## src/rtl/alpha_pkg.sv

```systemverilog
// Shared definitions for the iterative alpha divider.
//   state_e   : controller states (idle / busy / done)
//   DefDw     : default operand width
//   DefQw     : default number of fractional quotient bits
//   cnt_width : width of the step counter, clog2(qw + 1), at least 1
package alpha_pkg;

  typedef enum logic [1:0] {
    StIdle,
    StBusy,
    StDone
  } state_e;

  localparam int unsigned DefDw = 8;
  localparam int unsigned DefQw = 7;

  function automatic int unsigned cnt_width(int unsigned qw);
    return (qw + 1 > 1) ? $clog2(qw + 1) : 1;
  endfunction

endpackage

```

## src/rtl/alpha_div_step.sv

```systemverilog
// One restoring-division step, purely combinational.
//   rem_i      : current remainder (DW+1 bits, always < denom_i)
//   denom_i    : divisor
//   bit_o      : quotient bit produced by this step
//   rem_next_o : remainder after this step
module alpha_div_step #(
  parameter int unsigned DW = 8
) (
  input  logic [DW:0]   rem_i,
  input  logic [DW-1:0] denom_i,
  output logic          bit_o,
  output logic [DW:0]   rem_next_o
);

  logic [DW:0] t;
  logic [DW:0] denom_ext;

  // rem_i < denom_i < 2^DW, so the shift never loses a set bit.
  assign t          = rem_i << 1;
  assign denom_ext  = {1'b0, denom_i};
  assign bit_o      = (t >= denom_ext);
  assign rem_next_o = bit_o ? (t - denom_ext) : t;

endmodule

```

## src/rtl/alpha_div_iter.sv

```systemverilog
// Iterative fractional divider: alpha = floor(dark_diff * 2^QW / denom).
// One quotient bit per cycle; denom == 0 and dark_diff >= denom resolve
// in a single edge with alpha clamped to all-ones.
// Optional feature macro: ALPHA_DIV_ROUND_EN (one extra guard step, round
// half up, saturate instead of wrapping).
//   clk, rst_n            : clock, synchronous active-low reset
//   in_valid / in_ready   : operand handshake (ready only when idle)
//   dark_diff, denom      : unsigned operands
//   out_valid / out_ready : result handshake
//   alpha, sat, div_zero  : result fraction and status flags
module alpha_div_iter
  import alpha_pkg::*;
#(
  parameter int unsigned DW = DefDw,
  parameter int unsigned QW = DefQw
) (
  input  logic          clk,
  input  logic          rst_n,
  input  logic          in_valid,
  output logic          in_ready,
  input  logic [DW-1:0] dark_diff,
  input  logic [DW-1:0] denom,
  output logic          out_valid,
  input  logic          out_ready,
  output logic [QW-1:0] alpha,
  output logic          sat,
  output logic          div_zero
);

  localparam int unsigned CW = cnt_width(QW);
`ifdef ALPHA_DIV_ROUND_EN
  localparam int unsigned NSteps = QW + 1;
`else
  localparam int unsigned NSteps = QW;
`endif
  localparam logic [CW-1:0] LastStep = CW'(NSteps - 1);

  state_e        state_q, state_d;
  logic [DW:0]   rem_q, rem_d;
  logic [DW-1:0] denom_q, denom_d;
  logic [CW-1:0] cnt_q, cnt_d;
  logic [QW-1:0] alpha_q, alpha_d;
  logic          sat_q, sat_d;
  logic          dz_q, dz_d;

  logic          step_bit;
  logic [DW:0]   step_rem;

  alpha_div_step #(
    .DW (DW)
  ) u_step (
    .rem_i      (rem_q),
    .denom_i    (denom_q),
    .bit_o      (step_bit),
    .rem_next_o (step_rem)
  );

  always_comb begin
    state_d = state_q;
    rem_d   = rem_q;
    denom_d = denom_q;
    cnt_d   = cnt_q;
    alpha_d = alpha_q;
    sat_d   = sat_q;
    dz_d    = dz_q;
    unique case (state_q)
      StIdle: begin
        if (in_valid) begin
          denom_d = denom;
          cnt_d   = '0;
          rem_d   = '0;
          alpha_d = '0;
          sat_d   = 1'b0;
          dz_d    = 1'b0;
          if (denom == '0) begin
            state_d = StDone;
            alpha_d = '1;
            dz_d    = 1'b1;
          end else if (dark_diff >= denom) begin
            state_d = StDone;
            alpha_d = '1;
            sat_d   = 1'b1;
          end else begin
            state_d = StBusy;
            rem_d   = {1'b0, dark_diff};
          end
        end
      end
      StBusy: begin
        rem_d = step_rem;
        cnt_d = cnt_q + CW'(1);
`ifdef ALPHA_DIV_ROUND_EN
        if (cnt_q == LastStep) begin
          // Guard step: the bit is not shifted in, it rounds the result.
          state_d = StDone;
          cnt_d   = '0;
          if (step_bit) begin
            if (&alpha_q) sat_d = 1'b1;
            else          alpha_d = alpha_q + QW'(1);
          end
        end else begin
          alpha_d = QW'({alpha_q, step_bit});
        end
`else
        alpha_d = QW'({alpha_q, step_bit});
        if (cnt_q == LastStep) begin
          state_d = StDone;
          cnt_d   = '0;
        end
`endif
      end
      StDone: begin
        if (out_ready) state_d = StIdle;
      end
      default: state_d = StIdle;
    endcase
  end

  always_ff @(posedge clk) begin
    if (!rst_n) begin
      state_q <= StIdle;
      rem_q   <= '0;
      denom_q <= '0;
      cnt_q   <= '0;
      alpha_q <= '0;
      sat_q   <= 1'b0;
      dz_q    <= 1'b0;
    end else begin
      state_q <= state_d;
      rem_q   <= rem_d;
      denom_q <= denom_d;
      cnt_q   <= cnt_d;
      alpha_q <= alpha_d;
      sat_q   <= sat_d;
      dz_q    <= dz_d;
    end
  end

  assign in_ready  = (state_q == StIdle);
  assign out_valid = (state_q == StDone);
  assign alpha     = alpha_q;
  assign sat       = sat_q;
  assign div_zero  = dz_q;

endmodule
```

## config.mk

```make
export PLATFORM = ihp-sg13g2
export DESIGN_NAME = alpha_div_iter
export DESIGN_NICKNAME = d
export VERILOG_FILES = /design/src/rtl/alpha_pkg.sv /design/src/rtl/alpha_div_step.sv /design/src/rtl/alpha_div_iter.sv
export SDC_FILE = /design/constraint.sdc
export NUM_CORES = 1
export LEC_CHECK = 0
export ABC_AREA = 1
export ABC_CLOCK_PERIOD_IN_PS = 1880
export BUFFER_PORTS_ARGS = -buffer_cell sg13g2_buf_2
export CORE_MARGIN = 20
export CORE_UTILIZATION = 64
export CTS_BUF_LIST = sg13g2_buf_8
export DETAILED_ROUTE_END_ITERATION = 7
export PLACE_DENSITY = 0.95
export SYNTH_ARGS = -nofsm -noshare
export SYNTH_HDL_FRONTEND = slang
export SYNTH_HIERARCHICAL = 1
export SYNTH_SLANG_ARGS = --single-unit
```

## constraint.sdc

```tcl
create_clock -name clk -period 1.88 [get_ports clk]
set_input_delay 0.376 -clock clk [delete_from_list [all_inputs] [get_ports clk]]
set_output_delay 0.376 -clock clk [all_outputs]
set_load 0.02 [all_outputs]
```

* Yosys cells after proc, flatten, opt, wreduce, memory -nomap -nowiden
Index checks and enable logic that the tools add are counted.
Storage, ports and cells: register bits 30
Operators by class: $lt $le $gt $ge 2, eq/ne operators 6, $add $sub $neg 2, reductions and logical operators 6, mux-type cells 21
Operators with widths (number):
- two-way mux 8 bit | 4
- two-way mux 7 bit | 3
- one-hot mux 8 bit (2 select lines) | 1
- one-hot mux 7 bit (2 select lines) | 1
- two-way mux 2 bit | 5
- >= comparator 9 x 8 -> 1 bit | 1
- >= comparator 8 bit | 1
- logical NOT 8 bit | 1
- subtractor 8 bit | 1
- two-way mux 3 bit | 2
- one-hot mux 2 bit (3 select lines) | 1
- one-hot mux 3 bit (2 select lines) | 1
- != test 2 bit (second input constant) | 2
- AND reduction 2 bit | 2
- adder 3 x 1 -> 3 bit (second input constant) | 1
- equality test 3 bit (second input constant) | 1
- two-way mux 1 bit | 3
- AND reduction 3 bit | 1
- equality test 2 x 1 -> 1 bit (second input constant) | 1
- equality test 2 bit (second input constant) | 1
- logical NOT 2 bit | 1
- != test 2 x 1 -> 1 bit (second input constant) | 1
- nonzero test 2 bit | 1

* Longest topological paths before layout
Gate-level depths: netlist (run 1).
depth in word-level cells 5, depth in mapped cells 15

* Modules after synthesis
Netlist (run 1), hierarchy kept.
By module, submodules not included:
- alpha_div_iter | seq. area each 1518.7 um^2, instances 1, cells each 184, area an instance 2899.2 um^2
- alpha_div_step | seq. area each 0.0 um^2, instances 1, cells each 94, area an instance 782.0 um^2

* Least setup slack after synthesis (run 1)
Ideal clock, no wire load.
path type in2reg, from input denom[2], to register alpha_q[0], in the netlist alpha[0], path buffers 0, required time 1.750 ns, stages 12, data arrival time 1.122 ns, library setup time 0.130 ns, slack 0.628 ns, path through xor2_1 -> nor2b_2 -> nand2_2 -> nand2_2 -> nand2_2 -> nand2_2 -> nand2_2 -> nand2_2 -> nand2_2 -> nand2_2 -> nand2_2 -> nor3_2
On the way: cells in the longest elaborated chain, start to end 5, elaborated cells on any way between the ends 6, classes of those cells 1 x order compare; 4 x mux; 1 x reduce/logical
Ends and longest elaborated chain:
- start: declaration | RTL line alpha_div_iter.sv:22 | input logic [DW-1:0] denom,
- >= comparator 8 bit | RTL line alpha_div_iter.sv:79 | end else if (dark_diff >= denom) begin
- two-way mux 7 bit | RTL line alpha_div_iter.sv:79
- two-way mux 7 bit (*) | RTL line alpha_div_iter.sv:75 | if (denom == '0) begin
- two-way mux 7 bit (*) | RTL line alpha_div_iter.sv:68 | if (in_valid) begin
- one-hot mux 7 bit (2 select lines) (*) | RTL line alpha_div_iter.sv:66 | unique case (state_q)
- end signal: assignment | RTL line alpha_div_iter.sv:133 | alpha_q <= alpha_d;
- end: declaration | RTL line alpha_div_iter.sv:42 | logic [QW-1:0] alpha_q, alpha_d;
Mark *: on every way between the ends. The rest lies on a longest branch, timed or not. The select of a mux whose other input is x is not followed. A chain may end at the register's enable or synchronous reset.

* Worst setup path in the final report (run 1)
from register rem_q[0], to register rem_q[7]
On the way: cells in the longest elaborated chain, start to end 3, elaborated cells on any way between the ends 4, classes of those cells 1 x add/sub; 1 x order compare; 2 x mux
Ends and longest elaborated chain:
- start: declaration | RTL line alpha_div_iter.sv:39 | logic [DW:0] rem_q, rem_d;
- start signal: assignment | RTL line alpha_div_iter.sv:130 | rem_q <= rem_d;
- subtractor 8 bit or >= comparator 9 x 8 -> 1 bit (tied branches) | RTL line alpha_div_step.sv:22, alpha_div_step.sv:21
- two-way mux 8 bit (*) | RTL line alpha_div_step.sv:22 | assign rem_next_o = bit_o ? (t - denom_ext) : t;
- named net step_rem[7] | RTL line alpha_div_iter.sv:47 | logic [DW:0] step_rem;
- one-hot mux 8 bit (2 select lines) (*) | RTL line alpha_div_iter.sv:66
Mark *: on every way through the listed nets, which the timed path passes. The rest lies on a longest branch.

==> results of run 1 <==
[per-stage QoR]
step                      worst slack (ps)  area (sq um)  std cells
after detailed placement               457          4130        340
after CTS                              427          4360        351
final                                  434          4360        351
after global routing                   250          4360        351
after floorplan                        628          3820        303
after global placement                 510          4130        340
[worst min-delay path by stage]
stage / start / cells after the start / slack, ps / to
final: denom_q[2] / 2 / 300 / denom_q[2]
after global routing: denom_q[2] / 2 / 350 / denom_q[2]
after CTS: denom_q[2] / 2 / 310 / denom_q[2]
after detailed placement: denom_q[2] / 2 / 300 / denom_q[2]
after global placement: denom_q[2] / 2 / 300 / denom_q[2]
after floorplan: denom_q[2] / 2 / 280 / denom_q[2]
[where the power goes]
| group | internal (uW) | switching [uW] | total, uW |
|---|---|---|---|
| Clock | 353 | 181 | 535 |
| Sequential | 977 | 49.5 | 1030 |
| Combinational | 208 | 360 | 569 |
| Total | 1540 | 591 | 2130 |
[state kept, by name (all words and copies together) (netlist names)]
signal and count:
denom_q 8, rem_q 8, alpha 7, cnt_q 3
state_q 2, div_zero 1, sat 1
[per-layer routing]
| metal | up-vias | wire length (microns) | global-route usage [%] |
|---|---|---|---|
| Metal5 | - | 0 | 0 |
| Metal4 | 0 | 650 | 1.00 |
| Metal3 | 97 | 2750 | 10.5 |
| Metal2 | 875 | 4170 | 24.4 |
| Metal1 | 1039 | - | - |
[cell usage in the layout, fill, tap and decap left out, drive strengths merged]
cell,n
nand2,54
nor2b,6
nor3,7
o21ai,30
nand4,2
nor4,1
tiehi,30
dfrbpq,30
a21oi,26
a22oi,4
nand3,18
nor2,35
xor2,4
nand2b,8
inv,37
xnor2,5
a21o,1
buf,53
[critical path: cells and delay by family, from the launching register on]
kind	cells	cell delay [ps]
compound gates	2	220
xor+xnor	1	160
buf+inv	1	140
flops	1	220
simple gates	9	580
[final cells by class]
cell class,instances,share of cell area (%)
Inverter,35,4.75
Tie cell,30,5.00
Sequential cell,30,33.7
Timing Repair Buffer,44,8.58
Multi-Input combinational cell,201,42.8
Clock inverter,2,0.250
Clock buffer,9,4.87
==> flow_summary_export.csv, run 1 <==
group,metric,value,unit
sta,worst_clock_skew,3.67,ps
grt,grt_pass1_vias,1964,
yosys,synth-warning-count,4,
grt,maximum_number_of_pins_on_one_net_before_global_route_repair,9,
worst_setup_path,crit_required,1920,ps
floorplan,floorplan.die.width,115,microns
place,place_congestion,0.517,
route,drc_errors,0,
clock_tree,tritoncts,"built",
sta,hold_ws,302,ps
sta,final.period_utilization,76.9,%
sta,fin_crit,1450,ps
worst_setup_path,cpPeakStageDelay,220,ps
finish,design.final.nets,371,
floorplan,floorplan.rows,19,
worst_setup_path,timing.rr.start,"rem_q[0]",
route,drtPass1Iterations,4,
worst_setup_path,critPathLaunch,"rem_q[0]",
finish,area.growth.synth_to_final,20.8,%
route,route.detailed.wl_per_inst,21.6,microns
worst_setup_path,crit-reg2reg-capture,"rem_q[7]",
route,ant_nets,0,
worst_setup_path,ff2ff_path_depth,13,
finish,area_occupied_by_multi_input_gates,1870,sq um
sta,count_of_endpoints_failing_hold_in_the_final_timing_report,0,
worst_setup_path,cell_by_cell_listing_of_the_critical_path,"xnor2_1, nand2_2, nand2_2, nand3_1, nand2_2, nand2_2, nand2_2, nand2_2, buf_1, nand3_1, nand2_1, o21ai_1, a21oi_1",
sta,count_of_pins_over_their_slew_limit,0,
finish,final_layout_size_suffix_gt1_share,21.1,%
grt,grt_antenna_before_repair,0,
clock_tree,clkSinkCount,30,
route,drt_iter0_drc,201,
grt,grt_pass1_wl,12.1,mm
clock_tree,cts.repair_timing.setup_buffer_count,0,
route,via_per_inst,5.73,
sta,grt_setup_unrepaired,"false",
clock_tree,root_buffer,"buf_8",
finish,layout.area.seq,1470,sq um
worst_setup_path,crit_arrival,1490,ps
worst_setup_path,worst-path-max-fanout,8,
worst_hold_path,timing.hold.worst.class,"flop to flop",
place,total_half_perimeter_wirelength_after_legalization_and_detailed_placement,6.08,mm
clock_tree,post_cts_resized,0,
clock_tree,worst_setup_hold_path_clk_slew,30,ps
floorplan,floorplan.die.height,115,microns
power,fin_total_pwr,2130,uW
yosys,syn_area,3610,sq um
sta,fmax,0.691,GHz
sta,total_setup_violations_reported_at_the_end_of_the_flow,0,
power,powerDensity,489,nW/um^2
yosys,post_synth.cell_area_avg,13.2,sq um
grt,globalRouteTotalUtil,8.49,%
worst_setup_path,worst_path_most_repeated_cell,"nand2_2",
finish,insertedDiodeCount,0,
route,finalWirelength,7.57,mm
finish,final_core_utilization,81.0,%
sta,timing.max_slew.rel_slack,91.0,%
floorplan,taps,0,
power,power.static_leakage,0.0956,uW
worst_setup_path,timing.critical_path.from_type,"flop",
power,max-vdd-ir-drop,7.72,mV
floorplan,start_util,67.1,%
clock_tree,cts_made_buffers,9,
flow_run,number_of_maximum_capacitance_violations,0,
clock_tree,htree_levels,3,
grt,gr-total-overflow,0,
worst_setup_path,critPathSlowestCell,"dfrbpq_1",
clock_tree,clk-insertion-delay-late,160,ps
sta,setup_tns,0,ps
yosys,netlist_instances,274,
sta,drv_fanout,0,
status,status,"completed",
clock_tree,cts.path.max_buffers,2,
worst_setup_path,setup.worst_path.end_class,"flop",
finish,final.fill_count,213,
floorplan,die_area,13200,sq um
floorplan,boundaryPins,31,
sta,tightestPinTransition,225,ps
worst_setup_path,setup.worst_path.class,"flop to flop",
worst_setup_path,critical_path.endpoint,"rem_q[7]",
floorplan,core,5380,sq um
place,port_buffers,30,
worst_setup_path,regToRegSetupSlack,430,ps
route,dr_total_vias,2011,
clock_tree,cts_hold_repair.buffers,0,
Note: power is estimated with default switching activity, not from simulation.
==> run 2, diff against run 1 <==
--- a/config.mk
+++ b/config.mk
@@ -5,14 +5,14 @@
 export SDC_FILE = /design/constraint.sdc
 export NUM_CORES = 1
 export LEC_CHECK = 0
-export ABC_AREA = 1
-export ABC_CLOCK_PERIOD_IN_PS = 1880
+export ABC_AREA = 0
+export ABC_CLOCK_PERIOD_IN_PS = 1400
 export BUFFER_PORTS_ARGS = -buffer_cell sg13g2_buf_2
 export CORE_MARGIN = 20
-export CORE_UTILIZATION = 64
+export CORE_UTILIZATION = 60
 export CTS_BUF_LIST = sg13g2_buf_8
 export DETAILED_ROUTE_END_ITERATION = 7
-export PLACE_DENSITY = 0.95
+export PLACE_DENSITY = 0.93
 export SYNTH_ARGS = -nofsm -noshare
 export SYNTH_HDL_FRONTEND = slang
 export SYNTH_HIERARCHICAL = 1
==> constraint.sdc (replaced) <==
create_clock -name clk -period 1.4 [get_ports clk]
set_input_delay 0.28 -clock clk [delete_from_list [all_inputs] [get_ports clk]]
set_output_delay 0.28 -clock clk [all_outputs]
set_load 0.02 [all_outputs]
==> flow_summary_export.csv, run 2 <==
group,metric,value,unit
status,status,"finished, violations left",
status,violations_in_the_final_reports,"negative setup slack",
worst_setup_path,crit_arrival,1760,ps
route,drc_errors,0,
clock_tree,tritoncts,"built",
floorplan,taps,0,
yosys,post_synth.cell_area_avg,14.5,sq um
floorplan,core,6060,sq um
floorplan,die_area,14600,sq um
sta,setup_tns,-1730,ps
grt,maximum_number_of_pins_on_one_net_before_global_route_repair,9,
clock_tree,worst_setup_hold_path_clk_slew,30,ps
place,place_congestion,0.512,
grt,grt_pass1_wl,15.6,mm
finish,mostFrequentLayoutCell,"buf_1",
finish,design.final.nets,418,
finish,final_layout_size_suffix_gt1_share,19.4,%
route,drt_iter0_drc,223,
power,power.static_leakage,0.102,uW
floorplan,floorplan.rows,20,
clock_tree,root_buffer,"buf_8",
worst_setup_path,worst-path-max-fanout,6,
floorplan,start_util,64.4,%
sta,grt_setup_unrepaired,"true",
clock_tree,clkSinkCount,30,
worst_setup_path,setup.worst_path.end_class,"flop",
sta,post-route-worst-setup-slack,-316,ps
place,port_buffers,30,
route,finalWirelength,10.5,mm
clock_tree,htree_levels,3,
floorplan,floorplan.die.width,121,microns
floorplan,boundaryPins,31,
worst_setup_path,cell_by_cell_listing_of_the_critical_path,"nor2b_1, nor3_2, a221oi_1, a221oi_1, buf_2, nor4_1, nor4_2, o21ai_1, a21o_1, a21oi_2",
worst_setup_path,ff2ff_path_depth,10,
sta,final.period_utilization,123,%
sta,count_of_pins_over_their_slew_limit,0,
sta,fin_crit,1720,ps
power,max-vdd-ir-drop,6.49,mV
grt,grt_pass1_vias,2408,
floorplan,floorplan.die.height,121,microns
sta,tightestPinTransition,349,ps
worst_hold_path,startpoint_of_the_most_critical_hold_path,"alpha[6]",
sta,total_setup_violations_reported_at_the_end_of_the_flow,8,
sta,timing.max_slew.rel_slack,86.1,%
sta,fmax,0.583,GHz
clock_tree,clk-insertion-delay-late,170,ps
sta,drv_fanout,0,
worst_setup_path,worst_path_most_repeated_cell,"a221oi_1",
clock_tree,cts.path.max_buffers,2,
grt,grt_antenna_before_repair,0,
worst_hold_path,timing.hold.worst.class,"flop to flop",
worst_setup_path,crit_required,1440,ps
finish,insertedDiodeCount,0,
yosys,netlist_instances,270,
worst_hold_path,hold_path_depth,2,
route,dr_total_vias,2549,
finish,final.fill_count,196,
power,powerDensity,617,nW/um^2
yosys,synth-warning-count,4,
worst_setup_path,timing.rr.start,"rem_q[2]",
worst_setup_path,regToRegSetupSlack,-320,ps
flow_run,number_of_maximum_capacitance_violations,0,
route,ant_nets,0,
yosys,syn_area,3900,sq um
worst_setup_path,critPathSlowestCell,"dfrbpq_1",
grt,globalRouteTotalUtil,9.86,%
route,via_per_inst,6.34,
grt,gr-total-overflow,0,
worst_setup_path,setup.worst_path.class,"flop to flop",
route,route.detailed.wl_per_inst,26.1,microns
sta,count_of_endpoints_failing_hold_in_the_final_timing_report,0,
worst_setup_path,cpPeakStageDelay,240,ps
route,drtPass1Iterations,4,
finish,area.growth.synth_to_final,31.2,%
finish,final_area,5120,sq um
worst_setup_path,timing.critical_path.from_type,"flop",
finish,leading_cell_types_in_the_layout_fill_and_taps_excluded,"buf_1, o21ai_1, buf_2",
worst_setup_path,crit-reg2reg-capture,"rem_q[6]",
worst_hold_path,hold_end,"alpha[6]",
place,placement.cell_area,4710,sq um
clock_tree,cts_made_buffers,9,
place,total_half_perimeter_wirelength_after_legalization_and_detailed_placement,7.02,mm
sta,worst_clock_skew,4.69,ps
==> run 2: changes by cell type in the layout (fill, tap and decap cells not counted), sizes merged, moves of 11 or more <==
| cell | before | now |
|---|---|---|
| nand2 | 54 | 18 |
| buf | 53 | 111 |
| nand3 | 18 | 5 |
| a221oi | 0 | 14 |
| nor2 | 35 | 16 |
| inv | 37 | 25 |
| o21ai | 30 | 41 |
| a21oi | 26 | 15 |
| nor2b | 6 | 23 |
| and2 | 0 | 17 |
| mux2 | 0 | 11 |
==> run 2: routing by layer <==
layer   GRT usage, %  wire length, microns  part of all wire [%]  vias up
Metal1             -                     -                     -     1189
Metal2          26.6                  5140                    49     1140
Metal3          13.1                  3980                    38      218
Metal4          1.69                  1370                    13        2
Metal5             0                     1                0.0095        -
==> run 2: final cells by class <==
| cell class | count | area, sq um | share of cell area (%) |
|---|---|---|---|
| Clock buffer | 9 | 212 | 4.14 |
| Clock inverter | 6 | 32.7 | 0.637 |
| Inverter | 19 | 105 | 2.05 |
| Multi-Input combinational cell | 206 | 2220 | 43.3 |
| Sequential cell | 30 | 1480 | 28.9 |
| Tie cell | 30 | 218 | 4.25 |
| Timing Repair Buffer | 102 | 858 | 16.7 |
==> run 2: worst max path at each step <==
stage | from | to | cells after the start
6_report | rem_q[2] | rem_q[6] | 10
5_1_grt | rem_q[1] | rem_q[6] | 11
4_1_cts | rem_q[0] | rem_q[6] | 11
3_5_place_dp | rem_q[1] | rem_q[6] | 9
3_3_place_gp | rem_q[1] | rem_q[6] | 9
2_1_floorplan | rem_q[0] | rem_q[6] | 9
==> run 2: metrics by stage <==
stage / cells / worst slack [ps] / total power, uW / hold WS, ps / utilization [%]
final: 402 / -316 / 3160 / 314 / 84.6
after global routing: 402 / -355 / 3270 / 320 / 84.6
after CTS: 401 / -160 / 3040 / 313 / 83.5
after detailed placement: 375 / -241 / 2230 / 305 / 77.8
after global placement: 375 / -154 / 2180 / 277 / 77.8
after floorplan: 299 / -31.2 / 1940 / 288 / -
==> run 2: critical path, delay by kind of cell, from the launching register on <==
kind,cells,cell delay (ps)
and+or+nand+nor,4,510
AOI/OAI and AO/OA,5,730
buffers and inverters,1,120
DFF,1,240
==> run 2: power breakdown <==
group | switching [uW] | total, uW | internal (uW)
Combinational | 561 | 1020 | 462
Sequential | 68.1 | 1380 | 1310
Clock | 277 | 761 | 484
Total | 906 | 3160 | 2250
==> run 2: what timing repair did <==
| item | 4_1_cts | 5_1_grt |
|---|---|---|
| setup buffers | 11 | 3 |
| hold buffers | 0 | 0 |
| pin swaps | 20 | 11 |
| hold endpoints to repair | 0 | 0 |
| gates resized for setup | 4 | 13 |
| endpoints found under the setup margin | 8 | 9 |
==> run 3, diff against run 2 <==
--- a/config.mk
+++ b/config.mk
@@ -13,6 +13,7 @@
 export CTS_BUF_LIST = sg13g2_buf_8
 export DETAILED_ROUTE_END_ITERATION = 7
 export PLACE_DENSITY = 0.93
+export REMOVE_ABC_BUFFERS = 1
 export SYNTH_ARGS = -nofsm -noshare
 export SYNTH_HDL_FRONTEND = slang
 export SYNTH_HIERARCHICAL = 1
==> flow_summary_export.csv, run 3 (same netlist as run 2, synthesis figures left out) <==
group,metric,value,unit
status,status,"finished, violations left",
status,violations_in_the_final_reports,"negative setup slack",
sta,worst_clock_skew,2.16,ps
power,max-vdd-ir-drop,4.49,mV
power,total_internal_power,2240,uW
finish,insertedDiodeCount,0,
floorplan,taps,0,
clock_tree,cts.path.max_buffers,2,
clock_tree,cts_hold_repair.buffers,0,
floorplan,die_area,14600,sq um
sta,post-route-worst-setup-slack,-187,ps
worst_setup_path,setup.worst_path.end_class,"flop",
sta,final.period_utilization,113,%
sta,total_setup_violations_reported_at_the_end_of_the_flow,8,
sta,drv_fanout,0,
route,ant_nets,0,
grt,globalRouteTotalUtil,9.39,%
worst_setup_path,timing.critical_path.from_type,"flop",
clock_tree,htree_levels,3,
finish,leading_cell_types_in_the_layout_fill_and_taps_excluded,"buf_1, buf_2, o21ai_1",
route,drt_iter0_drc,139,
sta,grt_setup_unrepaired,"true",
finish,final.fill_count,211,
finish,layout.area.seq,1480,sq um
clock_tree,root_buffer,"buf_8",
route,dr_total_vias,2464,
finish,final_layout_size_suffix_gt1_share,21.7,%
sta,setup_tns,-904,ps
power,powerDensity,600,nW/um^2
sta,count_of_endpoints_failing_hold_in_the_final_timing_report,0,
place,total_half_perimeter_wirelength_after_legalization_and_detailed_placement,6.73,mm
worst_setup_path,timing.rr.start,"rem_q[0]",
route,finalWirelength,9.43,mm
worst_setup_path,worst-path-max-fanout,3,
grt,gr-total-overflow,0,
power,power.static_leakage,0.0972,uW
worst_setup_path,crit_arrival,1640,ps
worst_setup_path,crit_required,1450,ps
finish,mostFrequentLayoutCell,"buf_1",
floorplan,boundaryPins,31,
finish,final_cell_count_without_fillers,405,
route,route.detailed.wl_per_inst,23.3,microns
worst_setup_path,critPathLaunch,"rem_q[0]",
finish,area_occupied_by_multi_input_gates,2230,sq um
clock_tree,cts_made_buffers,9,
place,port_buffers,30,
worst_setup_path,setup.worst_path.class,"flop to flop",
clock_tree,clkSinkCount,30,
grt,maximum_number_of_pins_on_one_net_before_global_route_repair,9,
sta,count_of_pins_over_their_slew_limit,0,
floorplan,start_util,64.4,%
floorplan,floorplan.rows,20,
route,drtPass1Iterations,4,
place,placed_cells,376,
power,netSwitchingPower,854,uW
worst_hold_path,timing.hold.worst.class,"flop to flop",
sta,timing.max_slew.rel_slack,89.8,%
sta,fmax,0.630,GHz
route,drc_errors,0,
grt,grt_pass1_wl,14.9,mm
clock_tree,tritoncts,"built",
power,comb_power_share,32.0,%
sta,hold_ws,293,ps
finish,design.final.nets,425,
power,seqPwrFrac,44.2,%
route,via_per_inst,6.08,
grt,grt_antenna_before_repair,0,
power,sw_frac_of_total,27.6,%
clock_tree,clk-insertion-delay-late,170,ps
grt,grt_pass1_vias,2301,
place,place_congestion,0.523,
flow_run,number_of_maximum_capacitance_violations,0,
worst_hold_path,startpoint_of_the_most_critical_hold_path,"sat",
floorplan,core,6060,sq um
sta,fin_crit,1590,ps
finish,area.growth.synth_to_final,32.1,%
floorplan,floorplan.die.width,121,microns
clock_tree,worst_setup_hold_path_clk_slew,30,ps
sta,tightestPinTransition,255,ps
floorplan,floorplan.die.height,121,microns
power,power.share.clock,23.8,%
[run 3: changes by cell type in the layout (fill, tap and decap cells not counted), sizes merged]
cell	before	now
buf	111	118
inv	25	21
[run 3: power by group through the flow]
stage	logic [uW]	clock network (uW)	registers, uW
after floorplan	488	0	1390
after global placement	813	0	1360
after detailed placement	846	0	1370
after CTS	925	741	1360
after global routing	1080	785	1380
final	990	735	1370
[run 3: metal layers]
metal | vias up | global-route usage (%) | routed length [microns]
Metal5 | - | 0 | 31
Metal3 | 173 | 11.9 | 3530
Metal2 | 1089 | 26.7 | 4830
Metal1 | 1200 | - | -
Metal4 | 2 | 1.03 | 1040
[run 3: critical path, stage by stage (launching register included)]
cell and delay, ps:
dfrbpq_2 180, nor2b_2 90, or4_1 220, buf_2 100, a22oi_1 90, a221oi_1 60
buf_2 120, buf_2 80, nor4_2 170, nor4_2 70, o21ai_1 120, a21o_1 140
a21oi_2 30
[run 3: path summary, 6_finish.rpt]
kind / cells past startpoint / end / slack (ps)
worst max-delay path: 12 / rem_q[6] / -190
worst min-delay path: 2 / sat / 290
worst max register to register: 12 / rem_q[6] / -190
worst min register to register: 2 / sat / 290
[run 3: layout make-up]
class                   count  area share (%)
clock buffers               9            4.12
multi-input cells         206            43.3
flip-flops and latches     30            28.7
repair buffers            109            17.4
clock inverters             2           0.211
tie cells                  30            4.22
inverters                  19            2.04
[run 3: through the flow]
step                cell area [sq um]  worst slack (ps)  util [%]  power (uW)
floorplan                        3960              -132         -        1880
global placement                 4710             -79.1      77.7        2180
detailed placement               4710              -183      77.7        2210
CTS                              5100              -104      84.2        3030
global route                     5160              -259      85.1        3240
finish                           5160              -187      85.1        3090
[run 3: what timing repair did]
action	in CTS	in global routing
pin swaps	27	22
resized for setup	14	14
endpoints found under the setup margin	8	9
setup buffers	17	5
hold endpoints to repair	0	0
